[src/rtl/deser_queue.sv]
// Serial-to-parallel receiver (one bit per write strobe) feeding a word FIFO.
// Optional feature: define PARITY_CHECK_EN for a trailing even-parity bit per word.
module deser_queue #(
    parameter int WORD_W    = 8,
    parameter int DEPTH     = 8,
    parameter int LSB_FIRST = 1
) (
    input  logic                       clock_1MHz,
    input  logic                       rst,
    input  logic                       data_in,
    input  logic                       write_in,
    input  logic                       enqueue_in,
    input  logic                       dequeue_in,
    output logic                       status_out,
    output logic [WORD_W-1:0]          data_out,
    output logic                       data_valid_out,
    output logic                       full_out,
    output logic                       empty_out,
    output logic [$clog2(DEPTH+1)-1:0] count_out
`ifdef PARITY_CHECK_EN
    ,
    output logic                       parity_err_out
`endif
);

    localparam int CW  = $clog2(DEPTH + 1);
    localparam int AW  = $clog2(DEPTH);
    localparam int BCW = $clog2(WORD_W + 2);
    localparam logic [CW-1:0] L_DEPTH = CW'(DEPTH);
`ifdef PARITY_CHECK_EN
    localparam logic [BCW-1:0] L_PBIT = BCW'(WORD_W);
`else
    localparam logic [BCW-1:0] L_LAST = BCW'(WORD_W - 1);
`endif

    typedef enum logic [1:0] {S_IDLE, S_RECV, S_FULLW} state_t;

    state_t             r_state;
    state_t             w_state_nxt;
    logic               r_wr_q, r_enq_q, r_deq_q;
    logic               w_wr_ev, w_enq_ev, w_deq_ev;
    logic [WORD_W-1:0]  r_shift;
    logic [BCW-1:0]     r_bitcnt;
    logic               w_shift_en, w_cnt_clr, w_push, w_pop, w_perr;
    logic [WORD_W-1:0]  r_mem [DEPTH];
    logic [AW-1:0]      r_wptr, r_rptr;
    logic [CW-1:0]      r_count, w_count_nxt;
    logic               r_full, r_empty;
    logic [WORD_W-1:0]  r_dout;
    logic               r_valid;
    logic               r_perr;

    assign w_wr_ev  = write_in   & ~r_wr_q;
    assign w_enq_ev = enqueue_in & ~r_enq_q;
    assign w_deq_ev = dequeue_in & ~r_deq_q;
    assign w_pop    = w_deq_ev & ~r_empty;

    always_ff @(posedge clock_1MHz) begin
        if (rst) begin
            r_wr_q  <= 1'b0;
            r_enq_q <= 1'b0;
            r_deq_q <= 1'b0;
        end else begin
            r_wr_q  <= write_in;
            r_enq_q <= enqueue_in;
            r_deq_q <= dequeue_in;
        end
    end

    always_ff @(posedge clock_1MHz) begin
        if (rst) r_state <= S_IDLE;
        else     r_state <= w_state_nxt;
    end

    // A pop on the same edge frees the slot, so a push into a full FIFO is legal then.
    always_comb begin
        w_state_nxt = r_state;
        w_shift_en  = 1'b0;
        w_cnt_clr   = 1'b0;
        w_push      = 1'b0;
        w_perr      = 1'b0;
        case (r_state)
            S_IDLE: w_state_nxt = S_RECV;
            S_RECV: begin
                if (w_wr_ev) begin
`ifdef PARITY_CHECK_EN
                    if (r_bitcnt == L_PBIT) begin
                        if (data_in != ^r_shift) begin
                            w_perr    = 1'b1;
                            w_cnt_clr = 1'b1;
                        end else begin
                            w_state_nxt = S_FULLW;
                        end
                    end else begin
                        w_shift_en = 1'b1;
                    end
`else
                    w_shift_en = 1'b1;
                    if (r_bitcnt == L_LAST) w_state_nxt = S_FULLW;
`endif
                end
            end
            S_FULLW: begin
                if (w_enq_ev && (!r_full || w_pop)) begin
                    w_push      = 1'b1;
                    w_cnt_clr   = 1'b1;
                    w_state_nxt = S_RECV;
                end
            end
            default: w_state_nxt = S_IDLE;
        endcase
    end

    always_ff @(posedge clock_1MHz) begin
        if (rst) begin
            r_shift  <= '0;
            r_bitcnt <= '0;
            r_perr   <= 1'b0;
        end else begin
            r_perr <= w_perr;
            if (w_cnt_clr)       r_bitcnt <= '0;
            else if (w_shift_en) r_bitcnt <= r_bitcnt + BCW'(1);
            if (w_shift_en) begin
                if (LSB_FIRST != 0) r_shift <= {data_in, r_shift[WORD_W-1:1]};
                else                r_shift <= {r_shift[WORD_W-2:0], data_in};
            end
        end
    end

    always_comb begin
        w_count_nxt = r_count;
        if (w_push && !w_pop)      w_count_nxt = r_count + CW'(1);
        else if (w_pop && !w_push) w_count_nxt = r_count - CW'(1);
    end

    always_ff @(posedge clock_1MHz) begin
        if (w_push) r_mem[r_wptr] <= r_shift;
    end

    always_ff @(posedge clock_1MHz) begin
        if (rst) begin
            r_wptr  <= '0;
            r_rptr  <= '0;
            r_count <= '0;
            r_full  <= 1'b0;
            r_empty <= 1'b1;
            r_dout  <= '0;
            r_valid <= 1'b0;
        end else begin
            r_valid <= w_pop;
            if (w_push) r_wptr <= r_wptr + AW'(1);
            if (w_pop) begin
                r_dout <= r_mem[r_rptr];
                r_rptr <= r_rptr + AW'(1);
            end
            r_count <= w_count_nxt;
            r_full  <= (w_count_nxt == L_DEPTH);
            r_empty <= (w_count_nxt == '0);
        end
    end

    assign status_out     = (r_state == S_RECV);
    assign data_out       = r_dout;
    assign data_valid_out = r_valid;
    assign full_out       = r_full;
    assign empty_out      = r_empty;
    assign count_out      = r_count;
`ifdef PARITY_CHECK_EN
    assign parity_err_out = r_perr;
`endif

endmodule

[config.mk]
export PLATFORM = asap7
export DESIGN_NAME = deser_queue
export DESIGN_NICKNAME = d
export VERILOG_FILES = /design/src/rtl/deser_queue.sv
export SDC_FILE = /design/constraint.sdc
export NUM_CORES = 1
export LEC_CHECK = 0
export BUFFER_PORTS_ARGS = -buffer_cell BUFx4_ASAP7_75t_R
export CAP_MARGIN = 20
export CORE_ASPECT_RATIO = 0.9
export CORE_MARGIN = 1.5
export CORE_UTILIZATION = 40
export CORNER = BC
export CTS_CLUSTER_SIZE = 30
export DETAILED_ROUTE_END_ITERATION = 6
export PLACE_DENSITY = 0.67
export SKIP_CTS_REPAIR_TIMING = 1
export SYNTH_ARGS = -nofsm -noshare
export SYNTH_HDL_FRONTEND = slang
export SYNTH_SLANG_ARGS = --single-unit
[constraint.sdc]
# times in ps, capacitances in fF
create_clock -name clock_1MHz -period 190 [get_ports clock_1MHz]
set_input_delay 9.5 -clock clock_1MHz [delete_from_list [all_inputs] [get_ports clock_1MHz]]
set_output_delay 9.5 -clock clock_1MHz [all_outputs]
set_load 0.5 [all_outputs]
==> results of run 1 <==
-- power by group through the flow --
stage / Combinational, mW / Sequential (mW) / Clock [mW]
global placement: 0.356 / 0.951 / 0
CTS: 0.359 / 0.918 / 0.546
global route: 0.384 / 0.921 / 0.568
floorplan: 0.274 / 0.937 / 0
detailed placement: 0.358 / 0.952 / 0
finish: 0.367 / 0.918 / 0.541
-- cells in the final DEF (no fill, tap or decap), drive strengths merged, types with 5 or more instances in the layout --
| cell type | instances |
|---|---|
| BUF | 87 |
| AO21 | 13 |
| AOI21 | 38 |
| OR3 | 27 |
| DFFHQN | 102 |
| AND2 | 48 |
| AND3 | 21 |
| OA211 | 50 |
| NOR2 | 5 |
| NAND2 | 71 |
| OA21 | 32 |
| INV | 62 |
-- routing by layer --
layer  share of wire  vias to the layer above  routed length, µm  GRT usage
M4             0.062                       11                 81     0.0237
M7                 0                        -                  0          0
M3              0.50                      175                655      0.122
M5            0.0069                        0                  9    0.00807
M2              0.43                     2552                554      0.138
M6                 0                        0                  0          0
M1                 -                     1879                  -          -
-- kinds of logic after synthesis --
group,share of synthesized area
DFF,0.424
buffers and inverters,0.0842
AOI/OAI and AO/OA,0.235
and+or+nand+nor,0.246
xor gates and xnor gates,0.0114
-- flip-flops by register name, indices dropped and copies added, names as in the netlist --
signal	count
r_shift	8
empty_out	1
r_wr_q	1
r_rptr	3
r_mem	64
full_out	1
data_out	8
r_state	2
r_deq_q	1
r_wptr	3
r_bitcnt	4
r_enq_q	1
data_valid_out	1
count_out	4
-- worst max-delay path: stages (launching register included) --
cell and delay, ps:
DFFHQNx2 50, AO31x2 20, AND4x2 38, NAND2x2 12, OR3x1 25, BUFx6f 17, AOI21x1 10
-- through the flow --
step,utilization,instance area [µm²],setup TNS (ps)
after floorplan,-,70.2,-2.62
after global placement,0.437,75.6,-18.8
after detailed placement,0.437,75.6,-51.4
after CTS,0.451,78.1,-35.3
after global routing,0.460,79.6,-1.77
final,0.460,79.6,0
-- layout make-up --
cell class	instances	area [µm²]
Inverter	60	2.64
Fill cell	836	93.4
Sequential cell	102	29.8
Clock buffer	12	1.71
Timing Repair Buffer	75	7.32
Multi-Input combinational cell	335	34.7
Tap cell	92	2.68
Clock inverter	4	0.787
-- worst min path at each step --
stage,slack (ps),cells past startpoint,startpoint,end
6_report,5,4,dequeue_in,r_deq_q
5_1_grt,-0.02,4,dequeue_in,r_deq_q
4_1_cts,-29,2,rst,r_wptr[0]
3_5_place_dp,27,2,rst,r_wptr[0]
3_3_place_gp,27,2,rst,r_wptr[0]
2_1_floorplan,12,1,enqueue_in,r_enq_q
==> impl_metrics.csv, run 1 <==
group,metric,value,unit
outcome,outcome,"complete, no violations",
die,die_area,264,µm²
route,wire_per_inst,1.91,µm
synth,yosys.area.top_type,"DFFHQNx1",
global_routing,grt_max_degree,22,
synth,ys.flop_type,"DFFHQNx1",
timing,clock_skew,4.29,ps
setup_path,r2r_slack,4,ps
power_and_ir_drop,power_switching,0.495,mW
global_routing,track_usage,0.0604,
die,rows,46,
synth,ys_seq_area_frac,0.424,
route,firstDrtPassIters,4,
die,boundaryPins,22,
route,route.detailed.drc,0,
clocking,htree_levels,3,
final_layout,finalNonFillerCells,680,
timing,hold_viol_final,0,
global_routing,grt_pass1_vias,4185,
global_routing,grt_pass1_wl,2050,µm
die,die_y,15.6,µm
route,vias,4617,
setup_path,critical_path_required,232,ps
synth,synthesis.area,70.2,µm²
timing,fin_hold_ws,5.29,ps
setup_path,worstSetupEndpoint,"r_mem[2][1]",
synth,yosysWarnings,1,
timing,fin_ws,4.38,ps
timing,finalCriticalPeriod,186,ps
place,routabilityCongestion,0.532,
setup_path,crit_path_start_kind,"flop",
synth,avgSynthCellArea,0.131,µm²
power_and_ir_drop,peakVddDrop,0.00586,V
power_and_ir_drop,internal_power,1.33,mW
clocking,clock_latency,51,ps
global_routing,overflow,0,
clocking,clk_pin_slew,23,ps
route,wirelength,1300,µm
synth,synthesis.nets,542,
die,initial_core_util,0.405,
synth,synth_common_cells,"102 x DFFHQNx1, 70 x NAND2x1, 59 x INVx1, 50 x OA211x2, 48 x AND2x2",
power_and_ir_drop,finalPower,1.83,mW
timing,worstMarginPinSlew,88.8,ps
power_and_ir_drop,power_frac_comb,0.201,
setup_path,crit_path_end_kind,"flop",
route,drtIter0Drc,63,
hold_path,hold_path_class,"in -> reg",
synth,synthArstFlopShare,0,
setup_path,path_class,"reg -> reg",
place,dp_cells,646,
synth,syn_inst,536,
place,hpwl,912,µm
die,die_x,17.0,µm
timing,rsz0062_at_grt,"yes",
setup_path,crit-reg2reg-capture,"r_mem[2][1]",
setup_path,worstPathMaxFanout,8,
clocking,clockBufferDepth,2,
setup_path,r2r_cells,6,
timing,setup_viol,0,
clocking,tritoncts.num_buffers,9,
timing,max_freq,5390,MHz
final_layout,final_net_count,589,
clocking,cts_tree,"done",
route,via_per_inst,6.79,
setup_path,r2r_start,"empty_out",
synth,synth.distinct_cells,36,
setup_path,arrival,228,ps
clocking,cts_root_buffer,"BUFx4",
power_and_ir_drop,seq_power_share,0.503,
route,ant_nets,0,
timing,slew_headroom,0.722,
synth,netlist.area_leader.share,0.424,
final_layout,area_delta_synth_final,13.5,%
power_and_ir_drop,p_leak,59.5,nW
power_and_ir_drop,swShare,0.271,
final_layout,drive_gt1_frac,0.425,
clocking,clock_sinks,102,
final_layout,diodes,0,
synth,yosysMostFrequentCell,"DFFHQNx1",
place,port-buffer-count,21,
timing,drv_slew,0,
setup_path,crit_start,"empty_out",
die,core_area,173,µm²
timing,period_share,0.977,
power_and_ir_drop,pwr-share-clk,0.296,
synth,synth_seq_cells,102,
synth,synth_area_leaders,"DFFHQNx1 42%, NAND2x1 8.7%, OA211x2 8.3%",
power_and_ir_drop,p_per_area,22900,nW/µm²
run,drv_cap,0,
place,post-place-ws,-3.74,ps
Power figures use the tool's default switching activity.
==> inputs of run 2 (changes only) <==
- SETUP_SLACK_MARGIN: not set -> 20.0
==> impl_metrics.csv, run 2 (synthesis results as in run 1) <==
group,metric,value,unit
global_routing,grt_pass1_wl,2080,µm
global_routing,m4_usage,0.0193,
final_layout,regMostFlops,"r_mem",
clocking,cts_tree,"done",
route,wire_per_inst,2.04,µm
timing,hold_viol_final,0,
die,rows,46,
power_and_ir_drop,internal_power,1.36,mW
power_and_ir_drop,p_per_area,22700,nW/µm²
setup_path,crit_path_start_kind,"flop",
final_layout,area_delta_synth_final,17.0,%
final_layout,finalNonFillerCells,690,
route,via_per_inst,6.95,
place,routabilityCongestion,0.565,
route,wirelength,1410,µm
power_and_ir_drop,swShare,0.269,
place,dp_cells,640,
timing,period_share,0.982,
setup_path,path_class,"reg -> reg",
global_routing,grt_pass1_vias,4162,
global_routing,overflow,0,
hold_path,hold_path_class,"in -> reg",
final_layout,fin_area,82.1,µm²
place,port-buffer-count,21,
die,die_y,15.6,µm
power_and_ir_drop,p_leak,64.6,nW
run,drv_cap,0,
global_routing,track_usage,0.0601,
die,core_area,173,µm²
timing,worstMarginPinSlew,86.8,ps
final_layout,final_net_count,599,
clocking,tritoncts.num_buffers,9,
route,route.detailed.drc,0,
final_layout,mostFrequentLayoutCells,"97 x DFFHQNx1, 61 x NAND2x1, 57 x INVx1",
route,drtIter0Drc,170,
power_and_ir_drop,power_frac_comb,0.230,
route,firstDrtPassIters,4,
setup_path,r2r_slack,3,ps
global_routing,m3_usage,0.118,
setup_path,crit_path_end_kind,"flop",
clocking,clock_sinks,102,
route,vias,4798,
die,die_x,17.0,µm
place,place_area,75.0,µm²
place,hpwl,937,µm
global_routing,top_usage_layer,"M2",
final_layout,mostFrequentLayoutCell,"DFFHQNx1",
route,ant_nets,0,
timing,rsz0062_at_grt,"yes",
setup_path,arrival,228,ps
power_and_ir_drop,seq_power_share,0.491,
timing,slew_headroom,0.729,
power_and_ir_drop,peakVddDrop,0.00660,V
outcome,outcome,"complete, no violations",
final_layout,fill_cells,831,
setup_path,worstPathMaxFanout,8,
power_and_ir_drop,power_switching,0.502,mW
clocking,clockBufferDepth,2,
timing,setup_viol,0,
timing,clock_skew,4.09,ps
die,initial_core_util,0.405,
timing,drv_slew,0,
timing,max_freq,5360,MHz
final_layout,diodes,0,
timing,finalCriticalPeriod,187,ps
die,boundaryPins,22,
final_layout,largest_reg_flops,64,
final_layout,fin_util,0.474,
global_routing,globalRoutem2Util,0.145,
clocking,htree_levels,3,
clocking,clk_pin_slew,23,ps
final_layout,drive_gt1_frac,0.462,
global_routing,grt_max_degree,33,
power_and_ir_drop,pwr-share-clk,0.279,
setup_path,critical_path_required,231,ps
clocking,cts_root_buffer,"BUFx4",
clocking,clock_latency,51,ps
die,die_area,264,µm²
[run 2: worst paths after layout]
| path | from | to | depth (start not counted) |
|---|---|---|---|
| max | r_deq_q | r_mem[0][6] | 6 |
| min | dequeue_in | r_deq_q | 4 |
| max reg2reg | r_deq_q | r_mem[0][6] | 6 |
| min reg2reg | r_mem[6][6] | r_mem[6][6] | 1 |
[run 2: final cells by class]
class | instances | area (µm²) | area share
Multi-Input combinational cell | 336 | 35.6 | 0.433
Clock buffer | 13 | 1.69 | 0.0206
Sequential cell | 102 | 29.8 | 0.363
Inverter | 60 | 2.67 | 0.0325
Tap cell | 92 | 2.68 | 0.0327
Clock inverter | 3 | 0.292 | 0.00355
Timing Repair Buffer | 84 | 9.36 | 0.114
[run 2: critical path, stage by stage, from the launching register on]
cell and delay, ps:
DFFHQNx2 53, AO31x2 20, AND4x2 38, NAND2x2 12
OR3x1 23, BUFx6f 17, AOI21x1 10
[run 2: per-stage QoR]
stage / TNS [ps] / total power [mW] / hold WS, ps / setup slack, ps
after CTS: -85.7 / 1.79 / -27.5 / -3.43
after global placement: -44.4 / 1.29 / 27.1 / -2.50
after detailed placement: -120 / 1.30 / 27.2 / -5.23
after global routing: 0 / 1.91 / 5.12 / 0.833
after floorplan: -2.62 / 1.22 / 12.5 / -2.62
final: 0 / 1.87 / 6.22 / 3.38
[run 2: per-layer routing]
| metal | part of all wire | vias to the layer above | wire length, µm |
|---|---|---|---|
| M5 | 0.0092 | 0 | 13 |
| M2 | 0.42 | 2641 | 595 |
| M4 | 0.082 | 15 | 115 |
| M3 | 0.49 | 242 | 684 |
| M6 | 0 | 0 | 0 |
| M1 | - | 1900 | - |
| M7 | 0 | - | 0 |
[run 2: power by group through the flow]
| stage | combinational, mW | clock [mW] | sequential, mW |
|---|---|---|---|
| floorplan | 0.285 | 0 | 0.938 |
| global placement | 0.338 | 0 | 0.953 |
| detailed placement | 0.342 | 0 | 0.955 |
| CTS | 0.343 | 0.526 | 0.921 |
| global route | 0.446 | 0.545 | 0.919 |
| finish | 0.430 | 0.521 | 0.916 |
==> inputs of run 3 (changes only) <==
--- a/config.mk
+++ b/config.mk
@@ -15,2 +15,3 @@
 export DETAILED_ROUTE_END_ITERATION = 6
+export HOLD_SLACK_MARGIN = 10.0
 export PLACE_DENSITY = 0.67
==> constraint.sdc (replaced) <==
# times in ps, capacitances in fF
create_clock -name clock_1MHz -period 190 [get_ports clock_1MHz]
set_input_delay 38 -clock clock_1MHz [delete_from_list [all_inputs] [get_ports clock_1MHz]]
set_output_delay 38 -clock clock_1MHz [all_outputs]
set_load 0.5 [all_outputs]
==> impl_metrics.csv, run 3 (synthesis results as in run 1) <==
group,metric,value,unit
place,routabilityCongestion,0.559,
final_layout,drive_gt1_frac,0.449,
place,place_area,75.6,µm²
timing,period_share,1.00,
route,wirelength,1330,µm
global_routing,grt_max_degree,33,
outcome,outcome,"finished, violations left",
final_layout,fill_cells,832,
die,die_y,15.6,µm
final_layout,diodes,0,
route,via_per_inst,6.84,
route,route.m4.wl,89,µm
final_layout,regMostFlops,"r_mem",
timing,fin_hold_ws,12.0,ps
final_layout,largest_reg_flops,64,
global_routing,track_usage,0.0607,
route,route.detailed.drc,0,
die,die_area,264,µm²
timing,worstMarginPinSlew,81.3,ps
timing,max_freq,5240,MHz
die,core_area,173,µm²
setup_path,cp_cell_sequence,"AO31x2 -> AND4x2 -> NAND2x2 -> OR3x1 -> BUFx6f -> AOI21x1",
place,port-buffer-count,21,
timing,tns,-2.85,ps
place,hpwl,941,µm
route,wl_m3,658,µm
final_layout,multiInputGateArea,35.3,µm²
timing,finalCriticalPeriod,191,ps
final_layout,fin_util,0.472,
setup_path,path_class,"reg -> reg",
hold_path,hold_path_class,"in -> reg",
global_routing,overflow,0,
route,firstDrtPassIters,4,
outcome,violations,"setup timing",
setup_path,cp_top_family,"simple AND/OR/NAND/NOR gates",
die,initial_core_util,0.405,
timing,hold_viol_final,0,
power_and_ir_drop,p_per_area,23300,nW/µm²
final_layout,regArea,29.8,µm²
run,drv_cap,0,
final_layout,fin_area,81.6,µm²
place,post-place-ws,-15.3,ps
clocking,cts_root_buffer,"BUFx4",
timing,fin_ws,-0.762,ps
final_layout,final_net_count,593,
die,die_x,17.0,µm
timing,drv_slew,0,
final_layout,mostFrequentLayoutCell,"DFFHQNx1",
clocking,clockBufferDepth,2,
setup_path,path_buf_inv,1,
setup_path,slowest_stage,"DFFHQNx2",
timing,rsz0062_at_grt,"yes",
power_and_ir_drop,p_leak,63.6,nW
final_layout,mostFrequentLayoutCells,"97 x DFFHQNx1, 65 x NAND2x1, 54 x INVx1",
route,wl_m2,571,µm
route,vias,4676,
route,wire_per_inst,1.95,µm
clocking,clock_sinks,102,
clocking,tritoncts.num_buffers,9,
setup_path,crit_path_end_kind,"flop",
global_routing,grt_pass1_vias,4239,
setup_path,critical_path_required,232,ps
clocking,clk_pin_slew,23,ps
setup_path,slowest_delay,53,ps
clocking,cts_tree,"done",
clocking,htree_levels,3,
timing,clock_skew,4.03,ps
route,ant_nets,0,
setup_path,arrival,233,ps
route,drtIter0Drc,166,
setup_path,crit_path_start_kind,"flop",
setup_path,worstPathMaxFanout,8,
timing,slew_headroom,0.746,
die,rows,46,
clocking,clock_latency,50,ps
die,boundaryPins,22,
global_routing,grt_pass1_wl,2080,µm
power_and_ir_drop,peakVddDrop,0.00621,V
final_layout,area_delta_synth_final,16.3,%
timing,setup_viol,8,
[run 3: changes by cell type in the layout (fill, tap and decap cells not counted), moves of 4 or more]
cell and delta:
NAND2x1 +4, BUFx2 -10, BUFx4 -6, AND3x2 -4, BUFx3 +10, NAND2x2 -5
[run 3: layout make-up]
class / instances / area share
sequential: 102 / 0.365
tap: 92 / 0.0329
clock buffer: 12 / 0.0234
timing repair buffer: 79 / 0.105
inverter: 60 / 0.0334
clock inverter: 4 / 0.00697
multi-input combinational: 335 / 0.433
[run 3: per-layer routing]
layer,global-route usage,share of wire,vias up
M1,-,-,1887
M7,0,0,-
M3,0.120,0.49,199
M4,0.0191,0.067,12
M5,0.0114,0.0098,0
M6,0,0,0
M2,0.144,0.43,2578
[run 3: power by group]
part / switching (mW) / internal [mW] / total, mW
Combinational: 0.170 / 0.241 / 0.411
Clock: 0.292 / 0.281 / 0.574
Sequential: 0.0459 / 0.872 / 0.918
[run 3: worst paths after layout]
| path | startpoint | endpoint | slack (ps) | depth (start not counted) |
|---|---|---|---|---|
| worst min-delay path | rst | count_out[0] | 12 | 3 |
| worst max-delay path | r_deq_q | r_mem[0][0] | -0.8 | 6 |
| worst max register to register | r_deq_q | r_mem[0][0] | -0.8 | 6 |
| worst min register to register | r_mem[7][7] | r_mem[7][7] | 37 | 1 |
[run 3: through the flow]
stage          instances  total power [mW]
2_1_floorplan        536              1.22
3_3_place_gp         646              1.29
3_5_place_dp         646              1.30
4_1_cts              662              1.84
5_1_grt              684              1.95
6_report             684              1.90
[run 3: tightest hold or removal path, stage by stage]
cell and delay, ps:
BUFx2 10, BUFx4 20, AOI21x1 7
